--- src/rtl/seq_circuit_sequencer.sv ---
// seq_circuit_sequencer: steps the lab sequential circuit through a programmed vector list and scores Y/Z
module seq_circuit_sequencer #(
   parameter int SETTLE_CYC = 4,
   parameter int PULSE_CYC  = 2,
   parameter int AW         = 3
) (
   input  logic          CLK,
   input  logic          RST,
   input  logic          start,
   input  logic          vec_wr_en,
   input  logic [AW-1:0] vec_wr_addr,
   input  logic [3:0]    vec_wr_data,
   input  logic [AW:0]   num_vec,
   output logic          dut_A,
   output logic          dut_B,
   output logic          dut_clk,
   input  logic          dut_Y,
   input  logic          dut_Z,
   output logic          busy,
   output logic          done,
   output logic          pass,
   output logic [AW:0]   err_count,
   output logic [AW-1:0] fail_idx,
   output logic [AW-1:0] cur_idx
);
   localparam int NVEC = 2 ** AW;
   localparam int CW   = $clog2((SETTLE_CYC > PULSE_CYC ? SETTLE_CYC : PULSE_CYC) + 1);

   typedef enum logic [2:0] {IDLE, SETUP, PULSE, HOLD, CHECK, NEXT, DONE} state_t;

   state_t          state;
   logic [3:0]      mem [NVEC];
   logic [CW-1:0]   cnt;
   logic [AW:0]     n_r;
   logic [AW:0]     n_clamp;
   logic [1:0]      ab_first;
   logic [1:0]      ab_next;
   logic            last;
   logic            mismatch;

   assign n_clamp  = (num_vec > (AW+1)'(NVEC)) ? (AW+1)'(NVEC) : num_vec;
   assign ab_first = (vec_wr_en && vec_wr_addr == '0) ? vec_wr_data[3:2] : mem[0][3:2];
   assign ab_next  = mem[cur_idx + 1'b1][3:2];
   assign last     = ({1'b0, cur_idx} + 1'b1) == n_r;
   assign mismatch = {dut_Y, dut_Z} != mem[cur_idx][1:0];

   // vector store: host writes land only while no run is in progress; contents survive reset
   always_ff @(posedge CLK)
      if (vec_wr_en && !busy) mem[vec_wr_addr] <= vec_wr_data;

   // run controller: each output is set on the transition into the state that owns it
   always_ff @(posedge CLK or negedge RST)
      if (!RST) begin
         state     <= IDLE;
         cnt       <= '0;
         n_r       <= '0;
         dut_A     <= 1'b0;
         dut_B     <= 1'b0;
         dut_clk   <= 1'b0;
         busy      <= 1'b0;
         done      <= 1'b0;
         pass      <= 1'b0;
         err_count <= '0;
         fail_idx  <= '0;
         cur_idx   <= '0;
      end else begin
         done <= 1'b0;
         case (state)
            IDLE:
               if (start) begin
                  n_r       <= n_clamp;
                  cur_idx   <= '0;
                  err_count <= '0;
                  fail_idx  <= '0;
                  pass      <= 1'b0;
                  busy      <= 1'b1;
                  cnt       <= CW'(SETTLE_CYC - 1);
                  if (n_clamp == '0) state <= DONE;
                  else begin
                     state <= SETUP;
                     dut_A <= ab_first[1];
                     dut_B <= ab_first[0];
                  end
               end
            SETUP:
               if (cnt == '0) begin
                  state   <= PULSE;
                  cnt     <= CW'(PULSE_CYC - 1);
                  dut_clk <= 1'b1;
               end else cnt <= cnt - 1'b1;
            PULSE:
               if (cnt == '0) begin
                  state   <= HOLD;
                  cnt     <= CW'(SETTLE_CYC - 1);
                  dut_clk <= 1'b0;
               end else cnt <= cnt - 1'b1;
            HOLD:
               if (cnt == '0) state <= CHECK;
               else cnt <= cnt - 1'b1;
            CHECK: begin
               state <= NEXT;
               if (mismatch) begin
                  err_count <= err_count + 1'b1;
                  if (err_count == '0) fail_idx <= cur_idx;
               end
            end
            NEXT:
               if (last) state <= DONE;
               else begin
                  state   <= SETUP;
                  cur_idx <= cur_idx + 1'b1;
                  cnt     <= CW'(SETTLE_CYC - 1);
                  dut_A   <= ab_next[1];
                  dut_B   <= ab_next[0];
               end
            DONE: begin
               state <= IDLE;
               done  <= 1'b1;
               busy  <= 1'b0;
               pass  <= err_count == '0;
            end
            default: state <= IDLE;
         endcase
      end
endmodule

--- config.mk ---
export PLATFORM = asap7
export DESIGN_NAME = seq_circuit_sequencer
export DESIGN_NICKNAME = d
export VERILOG_FILES = /design/src/rtl/seq_circuit_sequencer.sv
export SDC_FILE = /design/constraint.sdc
export NUM_CORES = 1
export LEC_CHECK = 0
export ABC_AREA = 1
export BUFFER_PORTS_ARGS = -buffer_cell BUFx2_ASAP7_75t_R
export CAP_MARGIN = 20
export CELL_PAD_IN_SITES_DETAIL_PLACEMENT = 0
export CELL_PAD_IN_SITES_GLOBAL_PLACEMENT = 1
export CORE_MARGIN = 1
export CORE_UTILIZATION = 48
export CORNER = WC
export DETAILED_ROUTE_END_ITERATION = 8
export PLACE_DENSITY = 0.85
export SETUP_SLACK_MARGIN = 40.0
export SLEW_MARGIN = 20
export SYNTH_ARGS = -nofsm -noshare
export SYNTH_HDL_FRONTEND = slang
export SYNTH_SLANG_ARGS = --single-unit
--- constraint.sdc ---
# times in ps, capacitances in fF
create_clock -name CLK -period 630 [get_ports CLK]
set_input_delay 31.5 -clock CLK [delete_from_list [all_inputs] [get_ports CLK]]
set_output_delay 31.5 -clock CLK [all_outputs]
set_load 2 [all_outputs]
== Word level (Yosys, flattened, before mapping) ==
Memories as Yosys holds them, arrays and structs flattened.
Cells that the tools add are included.
W data, S select, Z words.

* Register bits after elaboration: 26
* Memory bits (writable): 32
* Input port bits: 17
* Memories kept: 1

{| class="wikitable"
|+ Memory list
! memory !! depth !! bits a word !! read ports !! clocked after memory_dff !! wr ports !! line !! source
|-
| mem || 8 || 4 || 3 || 0 || 1 || 32 || <nowiki>logic [3:0] mem [NVEC];</nowiki>
|}

* Add/subtract/negate cells: 4
* Order comparisons: 1
* Eq/ne operators: 17
* Mux-type cells: 42
* Reductions and logical operators: 22

{| class="wikitable"
|+ Operators by type and width
! kind !! number
|-
| $mux W3 || 15
|-
| $ne A2 B2 Y1 const B || 9
|-
| $pmux W3 S6 || 1
|-
| $reduce_and A4 Y1 || 4
|-
| $pmux W3 S5 || 1
|-
| $mux W1 || 13
|-
| $mux W4 || 3
|-
| $pmux W3 S2 || 2
|-
| $pmux W1 S2 || 5
|-
| $eq A3 B3 Y1 const B || 3
|-
| $logic_not A3 Y1 || 3
|-
| $reduce_and A3 Y1 || 3
|-
| $logic_not A4 Y1 || 2
|-
| $pmux W4 S2 || 1
|-
| $reduce_bool A2 Y1 || 4
|-
| $eq A3 B2 Y1 const B || 2
|-
| $reduce_bool A5 Y1 || 1
|-
| $add A3 B1 Y4 const B || 1
|-
| $add A4 B1 Y4 const B || 1
|-
| $eq A4 B4 Y1 || 1
|-
| $gt A4 B4 Y1 const B || 1
|-
| $reduce_and A2 Y1 || 2
|-
| $add A3 B1 Y3 const B || 1
|-
| $eq A3 B1 Y1 const B || 1
|-
| other kinds (5) || 6
|}

== Logic depth before layout (Yosys ltp) ==
Gate-level depths: netlist of run 1.

* Depth after elaboration: 6
* Mapped depth: 12
* Depth with buffers taken out: 10

== Worst setup path before layout of run 1 ==
Ideal clock, no wire load.

* Path kind: register to register
* From: reg cur_idx[1]
* To: reg dut_A
* Library setup time: 34.5 ps
* Data arrival time: 451.7 ps
* Required time: 595.5 ps
* Slack: 143.8 ps
* Cell stages (with the launch flop): 11
* Path buffers: 0
* Clock period less this slack: 486.2 ps
* Cell sequence: DFFASRHQNx1 NOR2x2 XOR2x2 XOR2x1 NOR2x2 NAND2x2 OAI21x1 INVx3 NAND2x2 NOR2x2 NOR2x2

* Cells in the longest elaborated chain, start to end: 4

{| class="wikitable"
|+ Ends and longest elaborated chain
! item !! line !! source
|-
| start, declared || 24 || <nowiki>output logic [AW-1:0] cur_idx</nowiki>
|-
| start signal, assigned || 111 || <nowiki>cur_idx <= cur_idx + 1'b1;</nowiki>
|-
| $add A3 B1 Y3 or $add A3 B1 Y4 (tied branches) || 43, 44 ||
|-
| $mem_v2 Z8 W4 or $eq A4 B4 Y1 (tied branches) || -- ||
|-
| $mux W1 or $ne A2 B2 Y1 (tied branches) || -- ||
|-
| $pmux W1 S2 or $reduce_and A4 Y1 (tied branches) || -- ||
|-
| end signal, assigned || 81 || <nowiki>dut_A <= ab_first[1];</nowiki>
|-
| end signal, assigned || 113 || <nowiki>dut_A <= ab_next[1];</nowiki>
|-
| end, declared || 14 || <nowiki>output logic dut_A,</nowiki>
|}

Several ways; a longest one is shown, not always the timed one. The select of a mux whose other input is x is not followed.
A chain may end at the register's enable or synchronous reset.

== Worst setup path in the final report of run 1 ==
* From: reg cur_idx[0]
* To: reg err_count[0]

* Cells in the longest elaborated chain, start to end: 4

{| class="wikitable"
|+ Ends and longest elaborated chain
! item !! line !! source
|-
| $mem_v2 Z8 W4 || -- ||
|-
| $ne A2 B2 Y1 || 45 || <nowiki>assign mismatch = {dut_Y, dut_Z} != mem[cur_idx][1:0];</nowiki>
|-
| $ne A2 B2 Y1 (no line) || -- ||
|-
| $reduce_and A3 Y1 (no line) || -- ||
|-
| end signal, assigned || 103 || <nowiki>err_count <= err_count + 1'b1;</nowiki>
|-
| end, declared || 22 || <nowiki>output logic [AW:0] err_count,</nowiki>
|}

Every way passes these cells.

==> results of run 1 <==
[worst register-to-register path, delay by kind of cell (launching register included)]
family	cells	stage delay (ps)
buffers and inverters	1	83
DFF	1	148
AOI/OAI and AO/OA	5	190
and+or+nand+nor	3	103
[timing repair]
action | CTS | global route
endpoints found under the setup margin | 0 | 0
hold buffers | 19 | 3
hold endpoints to repair | 52 | 9
setup buffers | 0 | 0
[kinds of logic after synthesis]
family                 Yosys count  share of synthesized area [%]
AND/OR/NAND/NOR                156                           28.0
other                            1                         0.0824
flip-flops                      58                           36.2
AO/OA/AOI/OAI                  112                           23.2
XOR/XNOR                         5                           1.57
buffers and inverters           97                           11.0
[per-stage QoR]
stage,hold slack [ps],setup WS [ps],instance area (µm²),power (mW)
2_1_floorplan,3.25,144,54.2,0.396
3_3_place_gp,67.9,98.0,56.9,0.415
3_5_place_dp,69.0,87.7,56.9,0.417
4_1_cts,0.957,77.7,60.2,0.493
5_1_grt,5.12,55.3,60.4,0.512
6_report,4.48,76.2,60.4,0.491
[report_power, final]
group	internal (mW)	leakage [nW]	switching (mW)
clock network	0.0416	34.2	0.0327
registers	0.144	153	0.0324
logic	0.106	423	0.135
total	0.291	610	0.200
[worst max path at each step]
stage / slack [ps] / endpoint / depth (start not counted) / start
finish: 76 / err_count[0]$_DFFE_PN0P_ / 9 / cur_idx[0]$_DFFE_PN0P_
global route: 55 / err_count[0]$_DFFE_PN0P_ / 9 / cur_idx[0]$_DFFE_PN0P_
CTS: 78 / err_count[0]$_DFFE_PN0P_ / 9 / cur_idx[0]$_DFFE_PN0P_
detailed placement: 88 / err_count[0]$_DFFE_PN0P_ / 9 / cur_idx[0]$_DFFE_PN0P_
global placement: 98 / err_count[3]$_DFFE_PN0P_ / 9 / cur_idx[0]$_DFFE_PN0P_
floorplan: 144 / dut_A$_DFFE_PN0P_ / 10 / cur_idx[1]$_DFFE_PN0P_
[state kept, by name, indices dropped and copies added (netlist names)]
| name | flops |
|---|---|
| busy | 1 |
| pass | 1 |
| state | 3 |
| mem | 32 |
| n_r | 4 |
| err_count | 4 |
| cnt | 3 |
| done | 1 |
| dut_A | 1 |
| dut_clk | 1 |
| dut_B | 1 |
| cur_idx | 3 |
| fail_idx | 3 |
[final cells by class]
class | count | area (µm²)
tap | 76 | 2.22
inverter | 80 | 3.72
sequential | 58 | 19.2
clock buffer | 13 | 1.76
fill | 613 | 47.1
tie | 26 | 1.14
multi-input combinational | 273 | 28.0
clock inverter | 2 | 0.146
timing repair buffer | 58 | 4.24
[placed cells by master, fill, tap and decap left out, types with 2 or more instances in the layout]
master | synthesis | layout
AND2x2_ASAP7_75t_R | 8 | 8
AND3x1_ASAP7_75t_R | 25 | 25
AND4x1_ASAP7_75t_R | 2 | 2
AO21x1_ASAP7_75t_R | 31 | 31
AO22x1_ASAP7_75t_R | 12 | 12
AOI21x1_ASAP7_75t_R | 22 | 22
AOI22x1_ASAP7_75t_R | 3 | 3
BUFx2_ASAP7_75t_R | 11 | 66
BUFx24_ASAP7_75t_R | 0 | 2
BUFx4f_ASAP7_75t_R | 1 | 2
DFFASRHQNx1_ASAP7_75t_R | 26 | 26
DFFHQNx1_ASAP7_75t_R | 32 | 32
INVx1_ASAP7_75t_R | 75 | 75
INVx3_ASAP7_75t_R | 1 | 3
NAND2x1_ASAP7_75t_R | 34 | 34
NAND2x2_ASAP7_75t_R | 2 | 2
NAND3x1_ASAP7_75t_R | 10 | 10
NOR2x1_ASAP7_75t_R | 57 | 57
NOR2x2_ASAP7_75t_R | 4 | 4
OA21x2_ASAP7_75t_R | 13 | 13
OAI21x1_ASAP7_75t_R | 27 | 27
OR3x1_ASAP7_75t_R | 12 | 12
TIEHIx1_ASAP7_75t_R | 1 | 26
XOR2x1_ASAP7_75t_R | 2 | 2
XOR2x2_ASAP7_75t_R | 3 | 3
[routing by layer]
layer | routed length (µm) | vias to the layer above
M5 | 17 | 0
M2 | 394 | 1977
M4 | 58 | 18
M1 | - | 1503
M6 | 0 | 0
M7 | 0 | -
M3 | 482 | 119
==> results.txt, run 1 <==
* Run status: complete, no violations
- CP Data Arrival Time: between 600 and 700 ps
- Among cell families on the critical path, the largest total delay comes from compound AO/OA/AOI/OAI gates.
- Top-area cell type share of the netlist area: 18.6%
* Post-synthesis average cell area: 0.124 µm²
* Final-layout setup total negative slack: 0 ps
- Clock Tree Root: BUFx2_ASAP7_75t_R
* TritonCTS clock tree: done
- Traced cell by cell, the critical path runs through BUFx3 > NOR2x1 > OAI21x1 > AOI21x1 > OAI21x1 > AOI21x1 > AOI21x1 > NAND3x1 > NAND2x1.
- M4 Track Usage GR: 2.45%
- Path category of the worst min-delay check: in -> async
- Number of nets with antenna violations after detailed routing: 0
- Clock-pin transition on the worst setup and hold timing paths: 52 ps
* Register-to-register setup slack: 76 ps
- The layer flagged by global routing as most heavily used is M2.
- Based on the critical path, the design can be clocked at up to about 1800 MHz.
* Distinct cell type count after synthesis: 36
- Final weighted congestion in routability-driven placement: 0.555
* Final Max Tran Viols: 0
- Remaining DRCs: 0
- Fraction of M2 tracks used by global routing: 18.1%
- Cell with the largest stage delay on the worst path: DFFASRHQNx1_ASAP7_75t_R
* Clock sink count: 58
- Number of vias per cell after detailed routing: 6.17
- After floorplanning, the core was sized to cover 107 µm².
* Worst setup skew after layout: 9.25 ps
* Number of instances resized during post-cts repair: 0
- The first global-routing pass estimated 1.57 mm of wire.
* Max-cap violations: 0
- Critical path's most frequent cell: AOI21x1_ASAP7_75t_R
- The worst setup path is of the reg -> reg kind.
* Total number of placement rows: 38
- Area of the die: about 160 µm²
* Count of vias placed by the detailed router: between 3000 and 4000
* Final Setup Violations: 0
* Total grt overflow: 0
- Sort of element at the end of the critical path: register
- VDD sags by at most 2840 µV.
- STA puts the critical path data required time at 693 ps.
- Relative to the synthesized area, the layout overhead comes to 13.8%.
- After the last flow step, the layout net total stands at 523.
- Capture instance of the worst register-to-register path: err_count[0]$_DFFE_PN0P_
- After detailed routing, the average wire length per cell comes to 1.62 µm.
* Leakage power total: 610 nW
- Peak per-stage delay on the critical path: 148 ps
- Worst setup SP type: register
- Counting flops and latches in the post-synthesis netlist gives 58.
- Number of I/O port buffers: 32
* Final core utilization: 56.2%
- Layout cell share with drive strength beyond 1: 21.4%
- The cell area that synthesis handed to floorplanning was 53.1 µm².
- Global Route Usage Sum: 7.90%
* Inserted Clock Buffers: 9
- 0 antenna diodes ended up in the layout.
- Final hold violation count: 0
- Excluding fillers, the count of instances in the completed layout stands at 586.
- Counting along the longest clock path gives a buffer depth of 2.
* Detailed-routing iteration count for the pre-antenna-repair pass: 3
- In this run the critical register-to-register path is launched from cur_idx[0]$_DFFE_PN0P_.
- For the worst-skew pair, the clock arrives at the later sink with an insertion delay of 93 ps.
- The floorplan step set the die width to 12.5 µm.
- Counting cells, the worst reg-to-reg path comes to 9.
- Along the worst path, the maximum fanout reaches 16.
- Setup repair after global routing left no endpoint under its margin.
- For this block, the routed nets add up to ~950 µm of wire.
* Largest net degree at the start of global routing: 27
- Buf/Inv on CP: 1
* Die Ht: 12.5 µm
- Share of synthesized flip-flops with an asynchronous set or reset: 44.8%
- Sorting the synthesized cells by how often they occur yields 75 x INVx1_ASAP7_75t_R, 57 x NOR2x1_ASAP7_75t_R, 34 x NAND2x1_ASAP7_75t_R.
- Initial core utilization: between 40% and 50%
* Sequential-to-total area share from yosys stat: a little over a third
- Maximum level of the CTS H-tree: 3
* Synth warnings: 1
* Post-detail-place hpwl: 737 µm
* M3 track utilization from global routing: 16.3%
- The worst pin sits at a relative slew slack of 45.1%.
- Gate Count Post-Synth: 429
- Yosys attributes the largest share of cell area to DFFASRHQNx1_ASAP7_75t_R 19%, DFFHQNx1_ASAP7_75t_R 18%, NOR2x1_ASAP7_75t_R 9.4%.
- The synthesized design spends more area on one cell type than any other, namely DFFASRHQNx1_ASAP7_75t_R.
* Minimum clock period after layout: 554 ps
* Power density relative to cell area: 8130 nW/µm²
* Slew of the pin with the lowest slew margin: around 180 ps
- Library cell with the highest instance count after synthesis: INVx1_ASAP7_75t_R
- Share of the cycle needed by the critical path after routing: roughly 88%
* Vias in the first global route: 3376
* Dominant register cell in the synthesized netlist: DFFHQNx1_ASAP7_75t_R
- Count of placed standard cells including taps: approximately 550
* DRC violation total after the first TritonRoute iteration: 48
- Boundary pin count: 33
Note: power is estimated with default switching activity, not from simulation.
==> run 2: changes to the inputs <==
CORE_UTILIZATION = 30   (was 48)
PLACE_DENSITY = 0.6   (was 0.85)
==> run 2 against run 1 <==
Final area up 0.99%. Combinational power is essentially flat. Die area rose by 49%. Highest routed layer unchanged. Largest power group unchanged. Sequential share of layout area is 0.31 points lower.
==> results.txt, run 2 (synthesis gave the netlist of run 1 again) <==
* Slew Limit Headroom: 44.1% (was 45.1%)
* Leakage power total: 614 nW (was 610 nW)
* Max FFs per register: 32 (unchanged)
- The count of nets after finishing is 517 (was 523).
* Worst setup path category: reg -> reg (unchanged)
* Sort of element at the end of the critical path: register (unchanged)
* Detailed-routing iteration count for the pre-antenna-repair pass: 2 (was 3)
- Critical path's most frequent cell: AOI21x1_ASAP7_75t_R (unchanged)
- Layout cell share with drive strength beyond 1: 20.6% (was 21.4%)
* Unrepaired setup endpoints after global routing: no (unchanged)
- Run status: complete, no violations (unchanged).
- Remaining DRCs: 0 (unchanged)
- The layout overhead on the synthesized area came to 15.0% (was 13.8%).
- The initial detailed-routing violation count came to 59 (was 48).
- The number of vias per cell after detailed routing came to 6.12 (was 6.17).
- The area enclosed by the die boundary came to 234 µm² (was 157 µm²).
- Maximum clock rate: 1820 MHz (was 1810 MHz)
- The final weighted congestion in routability-driven placement came to 0.550 (was 0.555).
- Skew-Pair Late Insertion Delay: 91 ps (was 93 ps)
- Peak per-stage delay on the critical path: 129 ps (was 148 ps)
- The TritonCTS clock tree is done (unchanged).
- M4 Track Usage GR: 1.93% (was 2.45%)
* Number of I/O port buffers: 32 (unchanged)
- The via count of the routed design came to 3678 (was 3617).
- Total wire length: 1.08 mm (was 952 µm)
- Initial core utilization: 30.9% (was 49.4%)
- The signal arrival time at the worst endpoint came to 610 ps (was 617 ps).
- The peak ir drop on the vdd network came to 1870 µV (was 2840 µV).
- The number of buffers inserted during clock tree synthesis is 9 (unchanged).
- Final Max Tran Viols: 0 (unchanged)
- The share of the cycle needed by the critical path after routing came to 87.2% (was 87.9%).
- Total inserted antenna cells: 0 (unchanged)
- Worst Path Max Fanout: 17 (was 16)
- Area of the placeable core: 171 µm² (was 107 µm²)
* Total grt overflow: 0 (unchanged)
- The H-tree depth is 3 (unchanged).
- The most frequent standard cell in the layout excluding fill and tap cells is INVx1_ASAP7_75t_R (unchanged).
- The reported max-cap violation count came to 0 (unchanged).
- First-pass GRT wire length: 1.72 mm (was 1.57 mm)
- The cell class contributing the biggest share of worst-path delay was simple AND/OR/NAND/NOR gates (was compound AO/OA/AOI/OAI gates).
- The setup total negative slack came to 0 ps (unchanged).
* Req. time, crit path: 691 ps (was 693 ps)
- The ratio of total power to cell area came to 8300 nW/µm² (was 8130 nW/µm²).
- The buffers inserted during post-CTS setup optimization came to 0 (unchanged).
* Largest register by flop count: mem (unchanged)
* Worst-case hold slack: 8.45 ps (was 4.48 ps)
* Boundary pin count: 33 (unchanged)
- The post-cts sizing count came to 0 (unchanged).
* Largest registers: mem x32, err_count x4, n_r x4 (unchanged)
* Largest net degree at the start of global routing: 27 (unchanged)
* Vias in the first global route: 3359 (was 3376)
* Worst path cell trace: BUFx5 > INVx5 > NOR2x1 > AOI21x1 > NAND3x1 > AOI21x1 > NOR2x1 > AOI21x1 > NAND3x1 > NAND2x1 (was BUFx3 > NOR2x1 > OAI21x1 > AOI21x1 > OAI21x1 > AOI21x1 > AOI21x1 > NAND3x1 > NAND2x1)
- Clock sink count: 58 (unchanged)
- Global Route Usage Sum: 5.92% (was 7.90%)
- The M2 track utilization from global routing was 14.0% (was 18.1%).
- Post-detail-place hpwl: 827 µm (was 737 µm)
* Most Crowded Layer GR: M2 (unchanged)
* Slew of the pin with the lowest slew margin: 179 ps (was 176 ps)
- Worst setup skew after layout: 5.66 ps (was 9.25 ps)
- Die span in x: 15.3 µm (was 12.5 µm)
- Die Ht: 15.3 µm (was 12.5 µm)
* Most frequent cells in the layout: 75 x INVx1_ASAP7_75t_R, 57 x NOR2x1_ASAP7_75t_R, 50 x BUFx2_ASAP7_75t_R (was 75 x INVx1_ASAP7_75t_R, 66 x BUFx2_ASAP7_75t_R, 57 x NOR2x1_ASAP7_75t_R)
- The number of buffer and inverter instances along the worst setup path is 2 (was 1).
- Number of nets with antenna violations after detailed routing: 0 (unchanged)
- Average detailed-routed wire length per instance: 1.79 µm (was 1.62 µm)
- The slack of the critical path came to 80.4 ps (was 76.2 ps).
* CTS max path bufs: 2 (unchanged)
- The cell at the slowest stage of the critical path was DFFASRHQNx1_ASAP7_75t_R (unchanged).
* Minimum clock period after layout: 550 ps (was 554 ps)
- The total number of placement rows was 48 (was 38).
* Final Setup Violations: 0 (unchanged)
- The number of hold violations in the final report was 0 (unchanged).
- Fill cell total of the finished layout: 880 (was 613)
- The worst setup slack after placement came to 79.8 ps (was 87.7 ps).
- The M3 track utilization from global routing is 11.3% (was 16.3%).
* Worst setup SP type: register (unchanged)
- Path category of the worst min-delay check: in -> reg (was in -> async)
- The library cell used as clock root buffer is BUFx4_ASAP7_75t_R (was BUFx2_ASAP7_75t_R).
- Clock-pin transition on the worst setup and hold timing paths: 32 ps (was 52 ps)
-- run 2: power breakdown --
part | internal [mW] | total (mW) | leakage [nW] | switching (mW)
clock | 0.0525 | 0.0872 | 43.8 | 0.0346
combinational | 0.106 | 0.244 | 417 | 0.138
sequential | 0.144 | 0.175 | 153 | 0.0305
-- run 2: worst register-to-register path, delay by kind of cell, from the launching register on --
kind | cells | stage delay [ps]
buffers and inverters | 2 | 119
DFF | 1 | 129
and+or+nand+nor | 5 | 143
AOI/OAI and AO/OA | 3 | 130
-- run 2: stage by stage --
step / cell area [µm²] / total power [mW] / std cells / util, %
6_report: 61.0 / 0.506 / 601 / 35.6
4_1_cts: 60.9 / 0.510 / 600 / 35.5
3_5_place_dp: 57.4 / 0.420 / 568 / 33.5
3_3_place_gp: 57.4 / 0.419 / 568 / 33.5
2_1_floorplan: 54.2 / 0.396 / 454 / -
5_1_grt: 61.0 / 0.529 / 601 / 35.6
-- run 2: layout make-up --
class,instances,area [µm²],area share [%]
tie,26,1.14,1.86
timing repair buffer,52,3.85,6.31
clock buffer,12,2.00,3.27
clock inverter,4,0.321,0.526
tap,96,2.80,4.59
sequential,58,19.2,31.5
inverter,80,3.72,6.09
multi-input combinational,273,28.0,45.9
-- run 2: worst paths after layout --
check | endpoint | slack [ps] | from | cells past startpoint
setup / recovery | fail_idx[1]$_DFFE_PN0P_ | 80 | cur_idx[0]$_DFFE_PN0P_ | 10
hold / removal | busy$_DFFE_PN0P_ | 8 | start | 3
setup reg to reg | fail_idx[1]$_DFFE_PN0P_ | 80 | cur_idx[0]$_DFFE_PN0P_ | 10
hold reg to reg | cnt[2]$_DFFE_PN0P_ | 83 | cnt[2]$_DFFE_PN0P_ | 1
max in group asynchronous | n_r[1]$_DFFE_PN0P_ | 571 | RST | 3
min in group asynchronous | err_count[2]$_DFFE_PN0P_ | 13 | RST | 3
-- run 2: what timing repair did --
item	CTS	global route
endpoints found under the hold margin	50	3
endpoints found under the setup margin	0	0
hold buffers	16	1
-- run 2: routing by layer --
metal / vias to the layer above / wire length [µm]
M1: 1493 / -
M2: 2029 / 482
M3: 127 / 510
M4: 29 / 58
M5: 0 / 27
M6: 0 / 0
M7: - / 0
==> run 3: changes to the inputs <==
CORE_ASPECT_RATIO = 0.75   (was unset)
==> run 3 against run 2 <==
Via count up 1.7%. Clock skew up 1.4 ps. Setup slack worse by 1.5 ps. Sequential power about the same. Flip-flop and latch count unchanged. Global-route usage up 0.27 points. Combinational power about the same. Final area down 1.7%.
==> results.txt, run 3 (synthesis gave the netlist of run 1 again) <==
- Run status: complete, no violations (unchanged).
- The number of vias per cell after detailed routing was 6.35 (was 6.12).
- The slack of the critical path was 78.9 ps (was 80.4 ps).
- The most frequent standard cell in the layout excluding fill and tap cells was INVx1_ASAP7_75t_R (unchanged).
- Power after layout: 0.483 mW (was 0.506 mW)
- The detailed-placement wirelength estimate was 869 µm (was 827 µm).
* Largest registers: mem x32, err_count x4, n_r x4 (unchanged)
- Final hold violation count: 0 (unchanged)
- Worst setup SP type: register (unchanged)
- Max FFs per register: 32 (unchanged)
- The beginning of the worst hold path was start (unchanged).
- The signal arrival time at the worst endpoint came to 613 ps (was 610 ps).
* Final standard cell count with taps included and fillers excluded: 589 (was 601)
* Count of vias placed by the detailed router: 3739 (was 3678)
- Global Route Usage Sum: 6.20% (was 5.92%)
- Total length of routed M4 wires: 69 µm (was 58 µm)
* Fill cell total of the finished layout: 858 (was 880)
- Number of instances resized during post-cts repair: 0 (unchanged)
- The top-level port count was 33 (unchanged).
- The amount of wire on M3 after detailed routing came to 481 µm (was 510 µm).
- The number of buffer cells added on primary ports came to 32 (unchanged).
- The worst slew margin relative to its limit is 41.6% (was 44.1%).
* Total grt overflow: 0 (unchanged)
- R2r worst-path depth: 10 (unchanged)
* Worst setup path category: reg -> reg (unchanged)
* Inserted Clock Buffers: 9 (unchanged)
- The first-pass iteration count of the detailed router was 4 (was 2).
- The worst-path maximum fanout is 18 (was 17).
- Final Setup Violations: 0 (unchanged)
- First-pass GRT wire length: 1.79 mm (was 1.72 mm)
- Peak per-stage delay on the critical path: 118 ps (was 129 ps)
- The reported max-cap violation count came to 0 (unchanged).
- Die span in x: 17.4 µm (was 15.3 µm)
- The most numerous cell on the critical path is AOI21x1_ASAP7_75t_R (unchanged).
* Number of nets with antenna violations after detailed routing: 0 (unchanged)
- Remaining DRCs: 0 (unchanged)
* Share of the cycle needed by the critical path after routing: 87.5% (was 87.2%)
* Average detailed-routed wire length per instance: 1.91 µm (was 1.79 µm)
- TritonCTS clock tree: done (unchanged)
- Buf/Inv on CP: 2 (unchanged)
- Count of placed standard cells including taps: 557 (was 568)
- Final-stage net count: 518 (was 517)
- Worst slack at placement: 81.8 ps (was 79.8 ps)
- Final design area excluding fillers: 60.0 µm² (was 61.0 µm²)
- The final weighted congestion in routability-driven placement is 0.523 (was 0.550).
* Most frequent cells in the layout: 75 x INVx1_ASAP7_75t_R, 57 x NOR2x1_ASAP7_75t_R, 53 x BUFx2_ASAP7_75t_R (was 75 x INVx1_ASAP7_75t_R, 57 x NOR2x1_ASAP7_75t_R, 50 x BUFx2_ASAP7_75t_R)
- Synthesis-to-finish area growth: 13.0% (was 15.0%)
* Initial core utilization: 30.6% (was 30.9%)
- The number of max-slew violations in the final report is 0 (unchanged).
* Skew-Pair Late Insertion Delay: 91 ps (about the same)
- Total inserted antenna cells: 0 (unchanged)
- Sort of element at the end of the critical path: register (unchanged)
- The origin of the critical flop-to-flop path was cur_idx[0]$_DFFE_PN0P_ (unchanged).
* Worst setup skew after layout: 7.02 ps (was 5.66 ps)
* Placed cell area: 57.2 µm² (was 57.4 µm²)
- The type of the tightest min-delay check was in -> reg (unchanged).
* Maximum clock rate: 1810 MHz (was 1820 MHz)
- Total wire length: 1.13 mm (was 1.08 mm)
* Unrepaired setup endpoints after global routing: no (unchanged)
* Leakage power total: 598 nW (was 614 nW)
- Layout cell share with drive strength beyond 1: 20.6% (unchanged)
- The total number of placement rows is 42 (was 48).
* DRC violation total after the first TritonRoute iteration: 32 (was 59)
* Largest net degree at the start of global routing: 27 (unchanged)
- The number of sinks on the clock net came to 58 (unchanged).
- DRT M2 WL: 546 µm (was 482 µm)
* Clock-pin transition on the worst setup and hold timing paths: 32 ps (about the same)
* Worst path cell trace: BUFx5 > INVx5 > NOR2x1 > AOI21x1 > NAND3x1 > AOI21x1 > NOR2x1 > AOI21x1 > NAND3x1 > NAND2x1 (unchanged)
- Clock Tree Root: BUFx4_ASAP7_75t_R (unchanged)
- Req. time, crit path: 692 ps (was 691 ps)
- The via count of the first global-routing pass came to 3454 (was 3359).
- Hold-fix buffers, CTS: 16 (unchanged)
- Slew of the pin with the lowest slew margin: 187 ps (was 179 ps)
- Largest register by flop count: mem (unchanged)
- Minimum clock period after layout: 551 ps (was 550 ps)
* Final-layout setup total negative slack: 0 ps (unchanged)
* Die Ht: 13.5 µm (was 15.3 µm)
- The number of buffers on the longest clock path is 2 (unchanged).
- The ratio of total power to cell area was 8050 nW/µm² (was 8300 nW/µm²).
- The logic depth of the worst setup path including buffers was 10 (unchanged).
- Launch point of the critical path: cur_idx[0]$_DFFE_PN0P_ (unchanged)
* Family with the most delay on the worst path: simple AND/OR/NAND/NOR gates (unchanged)
- Number of cells on the worst hold path: 3 (unchanged)
- The area enclosed by the die boundary was 235 µm² (was 234 µm²).
* Cell with the largest stage delay on the worst path: DFFASRHQNx1_ASAP7_75t_R (unchanged)
- Register-to-register setup slack: 79 ps (was 80 ps)
- Maximum vdd ir drop: 2240 µV (was 1870 µV)
* Area of the placeable core: 173 µm² (was 171 µm²)
- The buffers inserted during post-CTS setup optimization was 0 (unchanged).
- Maximum level of the CTS H-tree: 3 (unchanged)
-- run 3: cell types whose count changed in the layout (fill, tap and decap cells not counted) --
cell / change
INVx5_ASAP7_75t_R: -1
BUFx2_ASAP7_75t_R: +3
BUFx3_ASAP7_75t_R: -1
INVx3_ASAP7_75t_R: -1
BUFx24_ASAP7_75t_R: -2
BUFx4f_ASAP7_75t_R: +2
-- run 3: power by group --
group	switching, mW	total, mW	leakage (nW)	internal [mW]
Sequential	0.0308	0.175	153	0.144
Clock	0.0319	0.0639	25.9	0.0319
Combinational	0.138	0.244	419	0.106
-- run 3: layout make-up --
class                   instances  area, µm²  area share [%]
clock buffers                  13       1.43            2.38
clock inverters                 2      0.146           0.243
inverters                      80       3.72            6.20
multi-input cells             273       28.0            46.7
flip-flops and latches         58       19.2            32.0
well taps                      84       2.45            4.08
tie cells                      26       1.14            1.90
repair buffers                 53       3.91            6.52
-- run 3: per-stage QoR --
step | utilization (%) | hold slack, ps
6_report | 34.6 | 10.5
5_1_grt | 34.6 | 4.78
4_1_cts | 34.6 | 2.35
3_5_place_dp | 33.0 | 69.1
3_3_place_gp | 33.0 | 68.8
2_1_floorplan | - | 3.25
-- run 3: metal layers --
metal | track usage [%] | vias to the layer above | share of wire (%)
M2 | 15.9 | 2079 | 48
M6 | 0 | 0 | 0
M7 | 0 | - | 0
M4 | 2.37 | 28 | 6.1
M3 | 10.4 | 138 | 43
M5 | 1.82 | 0 | 2.5
M1 | - | 1494 | -
-- run 3: worst min-delay path: stages --
cell and delay [ps]:
BUFx2_ASAP7_75t_R 26, AND3x1_ASAP7_75t_R 37, AO21x1_ASAP7_75t_R 33
-- run 3: path summary, 6_finish.rpt --
check	end
hold / removal	busy$_DFFE_PN0P_
setup reg to reg	err_count[1]$_DFFE_PN0P_
hold reg to reg	cnt[2]$_DFFE_PN0P_
setup / recovery	err_count[1]$_DFFE_PN0P_
max in group asynchronous	n_r[2]$_DFFE_PN0P_
min in group asynchronous	err_count[1]$_DFFE_PN0P_
